**config.mk**
```make
export PLATFORM = asap7
export DESIGN_NAME = rope_position_ctrl
export DESIGN_NICKNAME = d
export VERILOG_FILES = /design/src/rtl/rope_position_ctrl.sv
export SDC_FILE = /design/constraint.sdc
export NUM_CORES = 1
export LEC_CHECK = 0
export BUFFER_PORTS_ARGS = -buffer_cell BUFx2_ASAP7_75t_R
export CORE_MARGIN = 1.5
export CORE_UTILIZATION = 45
export CORNER = BC
export DETAILED_ROUTE_END_ITERATION = 6
export PLACE_DENSITY_LB_ADDON = 0.3
export SYNTH_ARGS = -nofsm -noshare
export SYNTH_HDL_FRONTEND = slang
export SYNTH_SLANG_ARGS = --single-unit
```
**constraint.sdc**
```tcl
# times in ps, capacitances in fF
create_clock -name clk_100mhz -period 425 [get_ports clk_100mhz]
set_clock_uncertainty 10 [all_clocks]
set_input_delay 42.5 -clock clk_100mhz [delete_from_list [all_inputs] [get_ports clk_100mhz]]
set_output_delay 42.5 -clock clk_100mhz [all_outputs]
set_load 10 [all_outputs]
```
**src/rtl/rope_position_ctrl.sv**
```systemverilog
`default_nettype none
// ============================================================================
//  Module      : rope_position_ctrl
//  Description : Tug-of-war rope position owner. Accumulates move pulses into
//                a clamped target position and animates the displayed rope
//                position toward it one pixel per animation tick.
//  Revision    : 1.0 - initial release
// ============================================================================
module rope_position_ctrl #(
    parameter int CENTER_X = 320,
    parameter int STEP_PX  = 40,
    parameter int MIN_X    = 80,
    parameter int MAX_X    = 560,
    parameter int TICK_DIV = 500000
) (
    input  logic       clk_100mhz,
    input  logic       reset,
    input  logic       move_left,
    input  logic       move_right,
    input  logic       game_over,
    output logic [9:0] rope_pos_x,
    output logic [9:0] target_x,
    output logic       moving,
    output logic       arrived
);

    localparam int                   c_CNT_W     = $clog2(TICK_DIV);
    localparam logic [c_CNT_W-1:0]   c_TICK_LAST = c_CNT_W'(TICK_DIV - 1);
    localparam logic [c_CNT_W-1:0]   c_CNT_ONE   = c_CNT_W'(1);
    localparam logic [9:0]           c_CENTER    = 10'(CENTER_X);
    localparam logic [9:0]           c_MIN       = 10'(MIN_X);
    localparam logic [9:0]           c_MAX       = 10'(MAX_X);
    // Signed arithmetic carries guard bits so the target never wraps at 0/1023
    localparam logic signed [11:0]   c_STEP_S    = 12'(STEP_PX);
    localparam logic signed [11:0]   c_MIN_S     = 12'(MIN_X);
    localparam logic signed [11:0]   c_MAX_S     = 12'(MAX_X);

    logic [c_CNT_W-1:0] r_tick_cnt;
    logic [9:0]         r_rope_pos_x;
    logic [9:0]         r_target_x;
    logic               r_moving;
    logic               r_arrived;

    logic               w_tick;
    logic signed [11:0] w_dec;
    logic signed [11:0] w_inc;
    logic [9:0]         w_target_next;
    logic [9:0]         w_rope_next;
    logic               w_step;

    assign w_tick = (r_tick_cnt == c_TICK_LAST);
    assign w_dec  = $signed({2'b00, r_target_x}) - c_STEP_S;
    assign w_inc  = $signed({2'b00, r_target_x}) + c_STEP_S;

    // Next target/position: game over snaps the target to the frozen rope,
    // opposing pulses cancel, and the rope steps toward the current target.
    always_comb begin
        w_target_next = r_target_x;
        w_rope_next   = r_rope_pos_x;
        w_step        = 1'b0;

        if (game_over) begin
            w_target_next = r_rope_pos_x;
        end else if (move_left && !move_right) begin
            w_target_next = (w_dec < c_MIN_S) ? c_MIN : w_dec[9:0];
        end else if (move_right && !move_left) begin
            w_target_next = (w_inc > c_MAX_S) ? c_MAX : w_inc[9:0];
        end

        if (w_tick && !game_over) begin
            if (r_rope_pos_x < r_target_x) begin
                w_rope_next = r_rope_pos_x + 10'd1;
                w_step      = 1'b1;
            end else if (r_rope_pos_x > r_target_x) begin
                w_rope_next = r_rope_pos_x - 10'd1;
                w_step      = 1'b1;
            end
        end
    end

    // Free-running animation tick divider, independent of game_over
    always_ff @(posedge clk_100mhz) begin
        if (reset) begin
            r_tick_cnt <= '0;
        end else if (w_tick) begin
            r_tick_cnt <= '0;
        end else begin
            r_tick_cnt <= r_tick_cnt + c_CNT_ONE;
        end
    end

    // Position/target registers and status flags derived from next-state values
    always_ff @(posedge clk_100mhz) begin
        if (reset) begin
            r_rope_pos_x <= c_CENTER;
            r_target_x   <= c_CENTER;
            r_moving     <= 1'b0;
            r_arrived    <= 1'b0;
        end else begin
            r_rope_pos_x <= w_rope_next;
            r_target_x   <= w_target_next;
            r_moving     <= (w_rope_next != w_target_next);
            r_arrived    <= w_step && (w_rope_next == w_target_next);
        end
    end

    assign rope_pos_x = r_rope_pos_x;
    assign target_x   = r_target_x;
    assign moving     = r_moving;
    assign arrived    = r_arrived;

endmodule
`default_nettype wire

```
# Yosys cells after proc, flatten, opt, wreduce, memory -nomap -nowiden
# Index checks and enable logic that the tools add are counted.
[totals]
reg_bits = 41
word_cells = 36
out_inout_bits = 22
inputBits = 5
[classes]
eq_ne = 3
n_addsub = 5
magnitude_cmp = 4
muxes = 11
n_reduce_logical = 8
[op_table]
columns = ["operator", "count"]
rows = [
  ["$mux 10", 8],
  ["$add 19x1->19 const B", 1],
  ["$eq 19x19->1 const B", 1],
  ["$add 10x6->11 const B", 1],
  ["$gt 11x10->1 const B", 1],
  ["$lt 11x8->1 const B", 1],
  ["$sub 10x6->11 const B", 1],
  ["$add 10x1->10 const B", 1],
  ["$eq 10x10->1", 1],
  ["$gt 10x10->1", 1],
  ["$lt 10x10->1", 1],
  ["$ne 10x10->1", 1],
  ["$sub 10x1->10 const B", 1],
  ["$logic_and 1x1->1", 4],
  ["$logic_not 1->1", 3],
  ["$mux 1", 3],
  ["$reduce_or 2->1", 1],
]

# Depth between registers and ports, before layout
# Gate-level depths: netlist of run 1.
[logic_depth]
ltp_word = 8
ltp_mapped = 10
mapped_depth_nobuf = 9

# Worst setup path after synthesis of run 1
# No wires, ideal clock.
[synth_path]
kind = "register to register"
from = "register r_tick_cnt[0]"
to = "register r_tick_cnt[17]"
period_less_slack_ps = 324.3
stages_incl_launch_ff = 10
required_time_ps = 400.1
path_slack_ps = 100.7
t_arrival_ps = 299.3
path_cell_list = "DFFHQNx1 OR5x1 OR3x1 OR2x2 OR3x1 OR4x1 OR3x1 OR3x2 XOR2x2 AND2x4"
[synth_via]
elab_chain_len = 2
elab_cells_between_ends = 3
[synth_rtl]
columns = ["element", "line", "source"]
rows = [
  ["start: declaration", "38", "logic [c_CNT_W-1:0] r_tick_cnt;"],
  ["start signal: assignment", "88", "r_tick_cnt <= r_tick_cnt + c_CNT_ONE;"],
  ["parallel branches: the longest is 2 deep, another holds $add 19x1->19", "-", ""],
]
# Parallel ways; which one is timed is not known.
# A chain may end at the register's enable or synchronous reset.

# Worst setup path after layout of run 1
# Ends and elaborated chain as after synthesis.

==> metrics.cfg, run 1 <==
[outcome]
status = finished clean

[detailed_routing]
route.m3.wl_um = 399
routed_wl_um = 855
m2Wirelength_um = 372
firstDrtPassIters = 2
final_antenna_net_count = 0
drc_errors = 0
via_count = 3290
top_layer = M5
detail_route.vias_per_cell = 7.23
drt_iter0_markers = 114
wl_m4_um = 70
wl_per_cell_um = 1.88

[global_route]
grt_pass1_vias = 2941
grt_pass1_wl_um = 1410
grt_max_degree = 18
overflow = 0
grt_usage_pct = 6.31

[floorplan]
dieHeight_um = 13.1
rows = 36
io_pins = 27
die-width_um = 13.1
start_util_pct = 46.9
coreArea_um2 = 97.6
die_area_um2 = 171

[layout]
layout-drive-gt1-share_pct = 41.3
final_cells = 455
syn2layout_area_growth_pct = 7.95
diodes = 0
stdcell_area_um2 = 49.5
final_net_count = 387

[placed_design]
place_congestion = 0.541
place_ws_ps = 89.8
io_buffers = 26
dp_hpwl_um = 665
dpl-instance-area_um2 = 48.5
dp.cells = 447

[yosys]
syn-num-nets = 372
synth_cell_types = 33
yosys_warnings = 1
syn_area_um2 = 45.8
yosys_register_bits = 41
ys_seq_area_share_pct = 26.1
ys.flop_type = DFFHQNx1
syn_avg_cell_area_um2 = 0.125
synthCells = 367
async_flop_share_pct = 0

[power_and_ir_drop]
p_clk_share_pct = 27.9
swShare_pct = 34.2
internal_power_mw = 0.208
switching_power_mw = 0.108
ir_worst_vdd_v = 0.00167
pwr_density_cell_mw_per_mm2 = 6410
power_frac_seq_pct = 48.5
power_mw = 0.317
power.leakage_nw = 33.5
pwr-share-comb_pct = 23.6

[critical_path]
rr_startpoint = r_tick_cnt[0]$_SDFF_PP0_
path_max_fanout = 6
critPathLaunch = r_tick_cnt[0]$_SDFF_PP0_
slowest_delay_ps = 56
crit_buf_inv = 0
critPathTopFamily = simple AND/OR/NAND/NOR gates
path_cells = OR5x1 -> OR3x1 -> OR2x2 -> OR3x1 -> OR4x1 -> OR3x1 -> OR3x2 -> XOR2x2 -> AND2x4
arrival_ps = 365
ff2ff_setup_slack_ps = 86
cp_common_cell = OR3x1
timing_worst_setup_path_type = reg2reg
cpMaxStageDelayCell = DFFHQNx1
worstPathRequired_ps = 451
end_kind = flop
startpoint_type = flop

[sta]
fin_crit_sh_pct = 79.8
setup_viol = 0
hold_viol_final = 0
worst_pin_slew_ps = 99.9
timing.final.ws_setup_ps = 85.8
drv_slew = 0
finalSetupTns_ps = 0
min_period_ps = 339
relSlewSlack_pct = 68.8
fmax_mhz = 2950
rsz0062_at_grt = false

[clock_tree]
cts_resized = 0
clkLatencyLatePin_ps = 45
clock_sinks = 41
post-cts-setup-buffer-count = 0
clockBufferDepth = 2
tritoncts = built
holdBufCountCts = 0
cts_root_buffer = BUFx2
path_clk_slew_ps = 37
cts_made_buffers = 5
h-tree-depth = 2

[job]
cap_violations = 0

[worst_hold_path]
min_from = reset
hp-class = in2reg

-- worst paths after layout --
check,endpoint,cells after the start
max reg2reg,r_tick_cnt[17]$_SDFF_PP0_,9
min reg2reg,r_tick_cnt[6]$_SDFF_PP0_,2
max,r_tick_cnt[17]$_SDFF_PP0_,9
min,target_x[5]$_SDFF_PP0_,2
-- flip-flops by register name, summed over array words and instances (netlist names) --
signal      cells
r_tick_cnt     19
rope_pos_x     10
target_x       10
arrived         1
moving          1
-- stage by stage --
stage	hold WS, ps	utilization, %
3_3_place_gp	37.2	49.7
3_5_place_dp	37.2	49.7
5_1_grt	5.83	50.7
6_report	5.76	50.7
4_1_cts	5.73	50.7
2_1_floorplan	35.6	-
-- power groups by stage --
stage	Combinational [mW]	Sequential (mW)	Clock, mW
global placement	0.0744	0.159	0
floorplan	0.0719	0.155	0
global route	0.0779	0.154	0.0942
CTS	0.0749	0.153	0.0904
finish	0.0749	0.154	0.0884
detailed placement	0.0748	0.159	0
-- logic make-up after synthesis --
kind of cell	after synthesis	share of synthesized area (%)
buffers and inverters	52	6.17
AO/OA/AOI/OAI	71	18.5
AND/OR/NAND/NOR	146	29.3
XOR/XNOR	57	19.9
flip-flops	41	26.1
-- metal layers --
layer | GRT usage, % | vias to the layer above
M7 | 0 | -
M6 | 0 | 0
M5 | 1.12 | 0
M4 | 1.37 | 23
M3 | 12.3 | 164
M2 | 15.8 | 1807
M1 | - | 1296
-- placed cells by master (no fill, tap or decap), types with 4 or more instances in the layout --
cell type / n
OA21x2: 17
OR2x2: 10
AND4x1: 12
DFFHQNx1: 41
BUFx2: 31
OR3x1: 17
AND2x2: 26
NAND2x1: 23
AND3x1: 26
AO32x1: 5
AND5x1: 5
XNOR2x2: 38
AO21x1: 14
AO22x1: 5
OA31x2: 4
INVx1: 33
XOR2x2: 19
NOR2x1: 11
AOI21x1: 7
OR4x1: 10
OAI21x1: 8
-- cells in the mapped netlist (8+ instances only) --
| library cell | instances | area (um^2) |
|---|---|---|
| XNOR2x2 | 38 | 6.09 |
| DFFHQNx1 | 41 | 12.0 |
| OA21x2 | 17 | 1.74 |
| XOR2x2 | 19 | 3.05 |
| AO21x1 | 14 | 1.22 |
| OR4x1 | 10 | 1.02 |
| AND2x2 | 26 | 2.27 |
| INVx1 | 33 | 1.44 |
| OR3x1 | 17 | 1.49 |
| BUFx2 | 19 | 1.39 |
| AND3x1 | 26 | 2.27 |
| OAI21x1 | 8 | 0.933 |
| NAND2x1 | 23 | 2.01 |
| NOR2x1 | 11 | 0.962 |
| AND4x1 | 12 | 1.22 |
| OR2x2 | 10 | 0.875 |
-- final cells by class --
class,count,area (um^2)
Clock buffer,5,0.365
Clock inverter,3,0.583
Fill cell,528,48.2
Inverter,33,1.44
Multi-Input combinational cell,274,31.0
Sequential cell,41,12.0
Tap cell,72,2.10
Timing Repair Buffer,27,1.98
Note: power is estimated with default switching activity, not from simulation.
==> inputs of run 2 (changes only) <==
- clock period: 425 -> 300 ps (I/O delays scaled with it)
==> run 2 against run 1 <==
Compared with the run above: fmax grew 16%; non-clock buffer count grew 41; critical path depth is the same; total power grew 56%; sequential power grew 38%; final cell count grew 9.0%; die area is the same; critical path type unchanged; critical endpoint unchanged; largest cell class unchanged.
==> metrics.cfg, run 2 (synthesis results as in run 1) <==
[layout]
syn2layout_area_growth_pct = 17.3  ; was 7.95%
largest_register_ffs = 19  ; unchanged
diodes = 0  ; unchanged
regMostFlops = r_tick_cnt  ; unchanged
layout-drive-gt1-share_pct = 49.5  ; was 41.3%
final_cell_mix = DFFHQNx1 (39), XNOR2x2 (38), BUFx3 (36), BUFx2 (32)  ; was DFFHQNx1 (41), XNOR2x2 (38), INVx1 (33), BUFx2 (31)
stdcell_area_um2 = 53.8  ; was 49.5 um^2
layout.cells.most_common = DFFHQNx1  ; unchanged
final_net_count = 428  ; was 387

[power_and_ir_drop]
power.leakage_nw = 39.6  ; was 33.5 nW
ir_worst_vdd_v = 0.00340  ; was 0.00167 V
pwr_density_cell_mw_per_mm2 = 9190  ; was 6410 mW/mm^2
power_mw = 0.494  ; was 0.317 mW

[detailed_routing]
final_antenna_net_count = 0  ; unchanged
detail_route.vias_per_cell = 6.96  ; was 7.23
wl_per_cell_um = 1.91  ; was 1.88 um
routed_wl_um = 947  ; was 855 um
drt_iter0_markers = 117  ; was 114
drc_errors = 0  ; unchanged
via_count = 3452  ; was 3290
firstDrtPassIters = 4  ; was 2

[clock_tree]
clockBufferDepth = 2  ; unchanged
tritoncts = built  ; unchanged
clkLatencyLatePin_ps = 43  ; was 45 ps
cts_root_buffer = BUFx2  ; unchanged
cts_made_buffers = 5  ; unchanged
clock_sinks = 41  ; unchanged
h-tree-depth = 2  ; unchanged
path_clk_slew_ps = 36  ; was 37 ps

[floorplan]
rows = 36  ; unchanged
start_util_pct = 46.9  ; unchanged
coreArea_um2 = 97.6  ; unchanged
die_area_um2 = 171  ; unchanged
io_pins = 27  ; unchanged
die-width_um = 13.1  ; unchanged
dieHeight_um = 13.1  ; unchanged

[sta]
rsz0062_at_grt = false  ; unchanged
drv_slew = 0  ; unchanged
fmax_mhz = 3410  ; was 2950 MHz
worst_pin_slew_ps = 57.3  ; was 99.9 ps
setup_viol = 0  ; unchanged
relSlewSlack_pct = 82.1  ; was 68.8%
hold_viol_final = 0  ; unchanged
fin_crit_sh_pct = 97.8  ; was 79.8%
finalSetupTns_ps = 0  ; unchanged
min_period_ps = 293  ; was 339 ps

[critical_path]
arrival_ps = 321  ; was 365 ps
timing_worst_setup_path_type = reg2reg  ; unchanged
critPathLaunch = r_tick_cnt[0]$_SDFF_PP0_  ; unchanged
ff2ff_setup_slack_ps = 7  ; was 86 ps
end_kind = flop  ; unchanged
rr_startpoint = r_tick_cnt[0]$_SDFF_PP0_  ; unchanged
startpoint_type = flop  ; unchanged
worstPathRequired_ps = 328  ; was 451 ps
reg2reg_to = r_tick_cnt[17]$_SDFF_PP0_  ; unchanged
reg2regPathDepth = 9  ; unchanged
path_max_fanout = 4  ; was 6

[global_route]
grt_max_degree = 18  ; unchanged
overflow = 0  ; unchanged
grt.m2_usage_pct = 17.0  ; was 15.8%
grt_usage_pct = 6.78  ; was 6.31%
top_usage_layer = M2  ; unchanged
use_m4_pct = 1.77  ; was 1.37%
gr-usage-m3_pct = 12.8  ; was 12.3%
grt_pass1_wl_um = 1490  ; was 1410 um
grt_pass1_vias = 3067  ; was 2941

[placed_design]
place_congestion = 0.589  ; was 0.541
dpl-instance-area_um2 = 51.8  ; was 48.5 um^2
io_buffers = 26  ; unchanged
dp_hpwl_um = 741  ; was 665 um

[outcome]
status = finished clean  ; unchanged

[job]
cap_violations = 0  ; unchanged

[worst_hold_path]
min_from = reset  ; unchanged
hp-class = in2reg  ; unchanged
hold_path_end = target_x[9]$_SDFF_PP0_  ; was target_x[5]$_SDFF_PP0_
hold_path_depth = 3  ; was 2

==> run 2: per-stage QoR <==
step           hold slack (ps)  std cells  utilization, %  setup WS, ps
3_3_place_gp              37.0        481            53.1          4.52
4_1_cts                   7.44        490            54.4          3.07
3_5_place_dp              37.4        481            53.1          3.46
6_report                  9.01        496            55.1          6.58
5_1_grt                   7.23        496            55.1        0.0541
2_1_floorplan             35.4        367               -         -23.1
==> run 2: metal layers <==
layer  routed length (um)  vias up  share of wire [%]
M7                      0        -                  0
M6                      0        0                  0
M5                     18        0                1.9
M4                     80       23                8.4
M3                    443      174                 47
M2                    405     1877                 43
M1                      -     1378                  -
==> run 2: timing repair <==
action / in CTS / in global routing
gates resized for setup: 0 / 3
endpoints found under the hold margin: 5 / 0
setup buffers: 0 / 6
endpoints found under the setup margin: 0 / 3
hold buffers: 1 / 0
==> run 2: worst max path at each step <==
stage	depth (start not counted)	slack, ps	to
floorplan	9	-23	r_tick_cnt[17]$_SDFF_PP0_
global placement	10	5	arrived$_SDFF_PP0_
detailed placement	10	3	arrived$_SDFF_PP0_
CTS	10	3	arrived$_SDFF_PP0_
global route	10	0.05	arrived$_SDFF_PP0_
finish	9	7	r_tick_cnt[17]$_SDFF_PP0_
==> run 2: area by class of cell <==
class	instances	area, um^2
well taps	72	2.10
inverters	33	1.56
multi-input cells	274	31.1
flip-flops and latches	41	12.0
clock buffers	6	0.802
clock inverters	2	0.423
repair buffers	68	5.82
fillers	535	43.9
==> run 2: power by group <==
part           switching [mW]  leakage, nW  total (mW)  internal [mW]
clock                  0.0837        0.850       0.158         0.0741
sequential            0.00393         6.66       0.213          0.209
combinational          0.0628         32.1       0.123         0.0604
==> run 2: worst max-delay path: stages (launching register included) <==
cell	delay, ps
DFFHQNx2	49
OR5x1	38
OR3x1	27
OR2x2	23
OR3x1	23
OR4x1	27
OR3x1	23
OR3x2	29
XOR2x2	26
AND2x4	13
